File: config.mk
export PLATFORM = asap7
export DESIGN_NAME = blake_digest_buffer
export DESIGN_NICKNAME = d
export VERILOG_FILES = /design/src/rtl/blake_digest_buffer.sv
export SDC_FILE = /design/constraint.sdc
export NUM_CORES = 1
export LEC_CHECK = 0
export BUFFER_PORTS_ARGS = -buffer_cell BUFx2_ASAP7_75t_R
export CORE_MARGIN = 1
export CORE_UTILIZATION = 55
export CORNER = BC
export DETAILED_ROUTE_END_ITERATION = 8
export GPL_TIMING_DRIVEN = 1
export MAX_ROUTING_LAYER = M5
export PLACE_DENSITY = 0.77
export SLEW_MARGIN = 15
export SYNTH_ARGS = -nofsm -noshare
export SYNTH_HDL_FRONTEND = slang
export SYNTH_SLANG_ARGS = --single-unit
File: constraint.sdc
# times in ps, capacitances in fF
create_clock -name clk -period 330 [get_ports clk]
set_input_delay 49.5 -clock clk [delete_from_list [all_inputs] [get_ports clk]]
set_output_delay 49.5 -clock clk [all_outputs]
set_load 2 [all_outputs]
File: src/rtl/blake_digest_buffer.sv
// Digest output buffer for the BLAKE-512 core: captures pipeline results into a
// small credit-managed FIFO. Optional statistics counters via BLAKE_DBUF_STATS_EN.
module blake_digest_buffer #(
  parameter int DEPTH = 4,
  parameter int DW    = 512,
  parameter int CW    = 3
) (
  input  logic          clk,
  input  logic          rst,
  input  logic          job_start,
  input  logic          cap_en,
  input  logic [DW-1:0] digest_in,
  output logic          start_ok,
  output logic [DW-1:0] dout,
  output logic          dout_valid,
  input  logic          dout_ready,
  output logic [CW-1:0] occupancy,
  output logic [CW-1:0] inflight,
`ifdef BLAKE_DBUF_STATS_EN
  output logic [31:0]   digest_cnt,
  output logic [31:0]   stall_cnt,
`endif
  output logic          err_overflow
);

  localparam int          AW      = $clog2(DEPTH);
  localparam logic [CW:0] DEPTH_W = (CW+1)'(DEPTH);

  logic [AW-1:0] wr_ptr_q, wr_ptr_d;
  logic [AW-1:0] rd_ptr_q, rd_ptr_d;
  logic [CW-1:0] occ_q, occ_d;
  logic [CW-1:0] infl_q, infl_d;
  logic          err_q, err_d;
  logic [DW-1:0] mem_q [DEPTH];
  logic [DW-1:0] mem_d [DEPTH];
  logic          start_acc;
  logic          capture;
  logic          pop;

  // Credits count both stored and reserved slots, so a capture always finds room.
  always_comb begin
    start_ok   = ({1'b0, occ_q} + {1'b0, infl_q}) < DEPTH_W;
    dout_valid = (occ_q != '0);
    dout       = mem_q[rd_ptr_q];
    start_acc  = job_start & start_ok;
    capture    = cap_en & (infl_q != '0);
    pop        = dout_valid & dout_ready;
  end

  always_comb begin
    wr_ptr_d = wr_ptr_q;
    rd_ptr_d = rd_ptr_q;
    mem_d    = mem_q;
    if (capture) begin
      mem_d[wr_ptr_q] = digest_in;
      wr_ptr_d        = wr_ptr_q + AW'(1);
    end
    if (pop) begin
      rd_ptr_d = rd_ptr_q + AW'(1);
    end
    infl_d = infl_q + CW'(start_acc) - CW'(capture);
    occ_d  = occ_q + CW'(capture) - CW'(pop);
    err_d  = err_q | (job_start & ~start_ok) | (cap_en & (infl_q == '0));
  end

  always_ff @(posedge clk) begin
    if (rst) begin
      wr_ptr_q <= '0;
      rd_ptr_q <= '0;
      occ_q    <= '0;
      infl_q   <= '0;
      err_q    <= 1'b0;
    end else begin
      wr_ptr_q <= wr_ptr_d;
      rd_ptr_q <= rd_ptr_d;
      occ_q    <= occ_d;
      infl_q   <= infl_d;
      err_q    <= err_d;
    end
  end

  // Storage needs no reset: an entry is only read after it has been written.
  always_ff @(posedge clk) begin
    mem_q <= mem_d;
  end

  assign occupancy    = occ_q;
  assign inflight     = infl_q;
  assign err_overflow = err_q;

`ifdef BLAKE_DBUF_STATS_EN
  logic [31:0] digest_cnt_q, digest_cnt_d;
  logic [31:0] stall_cnt_q, stall_cnt_d;

  always_comb begin
    digest_cnt_d = digest_cnt_q + 32'(pop);
    stall_cnt_d  = stall_cnt_q + 32'(dout_valid & ~dout_ready);
  end

  always_ff @(posedge clk) begin
    if (rst) begin
      digest_cnt_q <= '0;
      stall_cnt_q  <= '0;
    end else begin
      digest_cnt_q <= digest_cnt_d;
      stall_cnt_q  <= stall_cnt_d;
    end
  end

  assign digest_cnt = digest_cnt_q;
  assign stall_cnt  = stall_cnt_q;
`endif

endmodule
==> summary.txt, run 1 <==
Detailed routing
  – Number of vias per cell: 7.49
  – M3 Wirelength: 17,900 µm
  – Vias: 107,000
  – M4 wire length: 5160 µm
  – DRT antenna net count: 0
  – First-pass DRT Iterations: 5
  – Final WL: 36,400 µm
  – # DRC: 0
  – Initial DRC Count: 2,604
  – WL per Instance: 2.54 µm
  – Wl on M2: 11,600 µm

Placed design
  – PortBufs: 1,037
  – Post-placement cell count: 11,600
  – GPL Wtd Cong: 0.664
  – Detailed placer's ending HPWL: 21,900 µm

Cells and area
  – Final Core Density: 68.8%
  – Fill cell count: 9,937
  – Share of post-route cells with drive strength above 1: 41.1%
  – Nets@finish: 14,300
  – Area delta synth->final: 24.7%
  – Post-Layout Cell Count: 14,300
  – Footprint of the multi-input gates: 607 µm²
  – # diodes: 0
  – FF/Latch Area: 600 µm²

Yosys
  – Cells after Synth: 10,600
  – Synth Cell Area: 1320 µm²
  – Yosys top cell by area: DFFHQNx1
  – Post-synth top cells: AO21x1, DFFHQNx1, NOR2x1, INVx1, AND2x2
  – Sequential element share of the synthesized area: 45.5%
  – Synth unique cells: 28
  – Async SR Flop Fraction: 0%
  – Synth Warn #: 1
  – Syn_nets: 11,100
  – Top-area cell type share of the netlist area: 45.5%
  – Yosys reg bits: 2,059
  – Syn Area/Cell: 0.124 µm²
  – Primary FF master, synth: DFFHQNx1
  – Synth top area cells: DFFHQNx1, AO21x1, NOR2x1
  – Most numerous cell in the Yosys netlist: AO21x1

STA
  – Tmin final: 368 ps
  – Worst Clk Skew: 8.96 ps
  – Final hold viol count: 0
  – Tcrit/Tclk final: 111%
  – Worst slew margin: 33.3%
  – Final worst setup slack: -37.6 ps
  – FMAX: 2.72 GHz
  – Final Setup Violations: 497
  – RSZ-0062 raised after global routing: yes
  – Worst hold slack: 11.0 ps
  – Slew Viols, Final: 0
  – Tightest Pin Transition: 213 ps

Worst setup path
  – CP required: 281 ps
  – Worst Setup SP: rd_ptr_q[0]$_SDFFE_PP0P_
  – R2r startpoint: inflight[1]$_SDFF_PP0_
  – CP max FO: 48
  – Startpoint Class: flop
  – Crit path max-delay family: buffers and inverters
  – Most frequent CP cell: BUFx12f
  – Slowest-stage cell, CP: DFFHQNx3
  – CP Capture Type: output port
  – Crit path largest cell delay: 56 ps
  – Setup CP Type: reg -> out
  – Crit path cell chain: BUFx12f -> BUFx6f -> BUFx12f -> BUFx16f -> OA211x2 -> AO21x1 -> BUFx2
  – Worst path bufs/invs: 5
  – CP Data Arrival Time: 318 ps

Clocking
  – Clock transition at path regs: 15 ps
  – CTS H-tree lvls: 3
  – # clock sinks: 2,059
  – CTS max path bufs: 3
  – Total CTS buffers: 102
  – CTS tree: built
  – Root buffer cell: BUFx16f
  – Worst-Skew Late Latency: 83 ps

Global route
  – Vias in the first global route: 99,700
  – Grt total ovfl: 0
  – First-pass GRT wire length: 54,000 µm
  – Tot GR Track Use: 20.8%
  – Largest net degree at the start of global routing: 82

Job
  – Max Cap Viol: 0

Die
  – Initial Utilization: 55.2%
  – Boundary pin count: 1,038
  – Die width: 51.0 µm
  – Core region area: 2390 µm²
  – DIE AREA: 2600 µm²
  – Die height: 51.0 µm
  – Row cnt: 181

Hold path
  – Hold WC Path Type: in -> reg
  – Worst Hold Launch: cap_en

Outcome
  – Violated checks: setup timing
  – Status: finished with violations

Power and ir drop
  – Peak VDD IR: 0.0180 V
  – Pwr Density: 30,900 nW/µm²
  – Lkg Pwr: 1120 nW
[per-stage QoR]
step / worst slack (ps) / TNS (ps) / total power [mW] / cell area (µm²)
floorplan: 87.2 / 0 / 34.8 / 1320
global placement: 42.6 / 0 / 38.8 / 1380
detailed placement: 41.8 / 0 / 39.0 / 1380
CTS: -36.5 / -14506 / 50.0 / 1630
global route: -52.4 / -17350 / 52.1 / 1650
finish: -37.6 / -8754 / 50.9 / 1650
[worst paths after layout]
kind / to / slack (ps) / cells after the start
worst max-delay path: dout[277] / -38 / 7
worst min-delay path: wr_ptr_q[1]$_SDFFE_PP0P_ / 11 / 4
worst max register to register: mem_q[1358]$_DFFE_PP_ / 20 / 6
worst min register to register: mem_q[268]$_DFFE_PP_ / 45 / 2
[flip-flops by register name (all words and copies together) (netlist names)]
| name | count |
|---|---|
| mem_q | 2048 |
| occupancy | 3 |
| wr_ptr_q | 2 |
| rd_ptr_q | 2 |
| err_overflow | 1 |
| inflight | 3 |
[logic make-up (layout without fill, tap and decap cells)]
logic type / count (synthesis) / count (layout) / share of synthesized area [%]
buf+inv: 1837 / 5091 / 8.79
simple gates: 3099 / 3099 / 20.6
compound gates: 3600 / 3600 / 25.0
flops: 2059 / 2059 / 45.5
fa+ha+maj: 3 / 3 / 0.0409
xor+xnor: 4 / 4 / 0.0486
[cell usage in the layout (no fill, tap or decap), drive strengths merged, types with 2 or more instances in the layout]
cell        n
NOR2     1538
OR3         3
FA          2
NAND2     515
OA21        6
AO21     3071
BUF      4019
CKINVDC     6
OA211     514
AND4        4
AOI21       2
DFFHQN   2059
AND3        4
AND2     1031
OAI21       5
XNOR2       4
INV      1066
[where the power goes]
part	switching, mW	internal [mW]	leakage (nW)
combinational	10.3	12.1	747
clock	3.50	5.16	60.2
sequential	2.80	17.0	315
total	16.6	34.3	1120
[what timing repair did]
| action | 4_1_cts | 5_1_grt |
|---|---|---|
| gates resized for setup | 319 | 128 |
| setup buffers | 36 | 26 |
| gates cloned | 36 | 23 |
| hold buffers | 2378 | 4 |
| hold endpoints to repair | 2059 | 2 |
| pin swaps | 78 | 47 |
| setup endpoints to repair | 512 | 512 |
[routing by layer]
metal	share of wire [%]	GRT usage [%]	up-vias
M1	-	-	40500
M2	32	34.7	57100
M3	49	33.8	8457
M4	14	4.86	1142
M5	4.8	4.49	0
M6	0	-	0
M7	0	-	-
[layout make-up]
cell class | count | area share, %
clock buffer | 160 | 3.41
clock inverter | 32 | 0.280
inverter | 1040 | 2.77
multi-input combinational | 6706 | 36.9
sequential | 2059 | 36.5
tap | 453 | 0.803
timing repair buffer | 3859 | 19.3
[worst min-delay path, cell delays in order]
cell and delay, ps:
BUFx2 18, NAND2x2 16, OAI21x1 8, AND3x1 12
Power figures use the tool's default switching activity.
==> inputs of run 2 (changes only) <==
==> constraint.sdc (replaced) <==
# times in ps, capacitances in fF
create_clock -name clk -period 445 [get_ports clk]
set_input_delay 66.75 -clock clk [delete_from_list [all_inputs] [get_ports clk]]
set_output_delay 66.75 -clock clk [all_outputs]
set_load 2 [all_outputs]
==> summary.txt, run 2 (synthesis gave the netlist of run 1 again) <==
Worst setup path
  – Worst Setup SP: rd_ptr_q[0]$_SDFFE_PP0P_
  – Crit path cell chain: BUFx24 -> OA211x2 -> AO21x1 -> BUFx2
  – CP endpoint: dout[511]
  – CP Depth: 4
  – Reg2reg end: mem_q[1528]$_DFFE_PP_
  – R2R Setup Slk: 105 ps
  – CP required: 378 ps
  – Startpoint Class: flop
  – R2r startpoint: inflight[1]$_SDFF_PP0_
  – CP Data Arrival Time: 401 ps
  – Crit path largest cell delay: 84 ps
  – CP Capture Type: output port
  – Worst path bufs/invs: 2
  – CP max FO: 138
  – FF-to-FF path depth: 7
  – Crit path max-delay family: compound AO/OA/AOI/OAI gates
  – Slowest-stage cell, CP: DFFHQNx3
  – Setup CP Type: reg -> out

Detailed routing
  – First-pass DRT Iterations: 7
  – Vias: 99,400
  – # DRC: 0
  – Number of vias per cell: 7.62
  – WL per Instance: 2.60 µm
  – DRT antenna net count: 0
  – Initial DRC Count: 2,464
  – Final WL: 33,900 µm

Clocking
  – CTS H-tree lvls: 3
  – Clock transition at path regs: 20 ps
  – CTS max path bufs: 3
  – Root buffer cell: BUFx16f
  – Worst-Skew Late Latency: 86 ps
  – CTS tree: built
  – Total CTS buffers: 103
  – # clock sinks: 2,059

STA
  – Worst slew margin: 12.6%
  – Final worst setup slack: -22.4 ps
  – FMAX: 2.14 GHz
  – Tcrit/Tclk final: 105%
  – Worst hold slack: 16.9 ps
  – Final Setup Violations: 33
  – Fin Setup TNS: -428 ps
  – Worst Clk Skew: 10.5 ps
  – Tmin final: 467 ps
  – Tightest Pin Transition: 280 ps
  – Final hold viol count: 0
  – Slew Viols, Final: 0

Global route
  – First-pass GRT wire length: 50,700 µm
  – GR peak layer: M2
  – Tot GR Track Use: 19.6%
  – Grt total ovfl: 0
  – M3 Usage GRT: 31.3%
  – Largest net degree at the start of global routing: 139
  – GR Layer Usage M2: 33.2%
  – Vias in the first global route: 91,900
  – M4 usage: 4.93%

Power and ir drop
  – Pwr Density: 23,400 nW/µm²
  – Peak VDD IR: 0.0131 V
  – Total power: 35.8 mW
  – Lkg Pwr: 1010 nW

Cells and area
  – Post-Layout Cell Count: 13,000
  – Share of post-route cells with drive strength above 1: 34.6%
  – Most frequent cells in the layout: AO21x1, BUFx2, DFFHQNx1
  – Most common cell after layout, fill and taps aside: AO21x1
  – Fill cell count: 11,300
  – Biggest register: mem_q
  – Nets@finish: 13,000
  – Area delta synth->final: 15.6%
  – Final Instance Area: 1530 µm²
  – # diodes: 0
  – Final Core Density: 63.8%
  – Max FFs per register: 2,048

Placed design
  – Setup WS pre-CTS: 106 ps
  – GPL Wtd Cong: 0.654
  – Detailed placer's ending HPWL: 22,100 µm
  – Post-placement cell count: 11,600
  – Placed cell area: 1370 µm²
  – PortBufs: 1,037

Die
  – DIE AREA: 2600 µm²
  – Initial Utilization: 55.2%
  – Row cnt: 181
  – Die height: 51.0 µm
  – Core region area: 2390 µm²
  – Die width: 51.0 µm
  – Boundary pin count: 1,038

Hold path
  – Hold WC Path Type: in -> reg

Outcome
  – Status: finished with violations
  – Violated checks: setup timing

Job
  – Max Cap Viol: 0
[run 2: what timing repair did]
action,CTS,global route
setup buffers,0,6
hold endpoints to repair,2054,0
gates resized for setup,1,3
endpoints found under the setup margin,9,104
hold buffers,1289,0
pin swaps,0,23
[run 2: layer usage]
layer | vias up | routed length [µm] | share of wire [%]
M1 | 38000 | - | -
M2 | 53300 | 11200 | 33
M3 | 7104 | 16500 | 49
M4 | 1034 | 4680 | 14
M5 | 0 | 1510 | 4.4
M6 | 0 | 0 | 0
M7 | - | 0 | 0
[run 2: report_power, final]
| group | switching [mW] | total [mW] | internal [mW] |
|---|---|---|---|
| combinational | 7.07 | 14.7 | 7.58 |
| sequential | 2.00 | 14.6 | 12.6 |
| clock | 2.56 | 6.48 | 3.92 |
| total | 11.6 | 35.8 | 24.1 |
[run 2: how the worst min path moves through the flow]
| stage | to | cells after the start | startpoint |
|---|---|---|---|
| floorplan | mem_q[100]$_DFFE_PP_ | 2 | mem_q[100]$_DFFE_PP_ |
| global placement | mem_q[489]$_DFFE_PP_ | 2 | mem_q[489]$_DFFE_PP_ |
| detailed placement | mem_q[342]$_DFFE_PP_ | 2 | mem_q[342]$_DFFE_PP_ |
| CTS | mem_q[1358]$_DFFE_PP_ | 4 | digest_in[334] |
| global route | mem_q[1267]$_DFFE_PP_ | 3 | digest_in[243] |
| finish | mem_q[224]$_DFFE_PP_ | 4 | digest_in[224] |
[run 2: final cells by class]
class	count	area, µm²	share of cell area (%)
clock buffers	169	58.0	3.80
clock inverters	23	3.37	0.221
inverters	1040	45.5	2.99
multi-input cells	6706	603	39.5
flip-flops and latches	2059	600	39.4
well taps	453	13.2	0.866
repair buffers	2595	201	13.2
[run 2: worst min-delay path: stages]
cell,delay (ps)
BUFx2,11
BUFx2,14
AND2x2,15
AO21x1,13
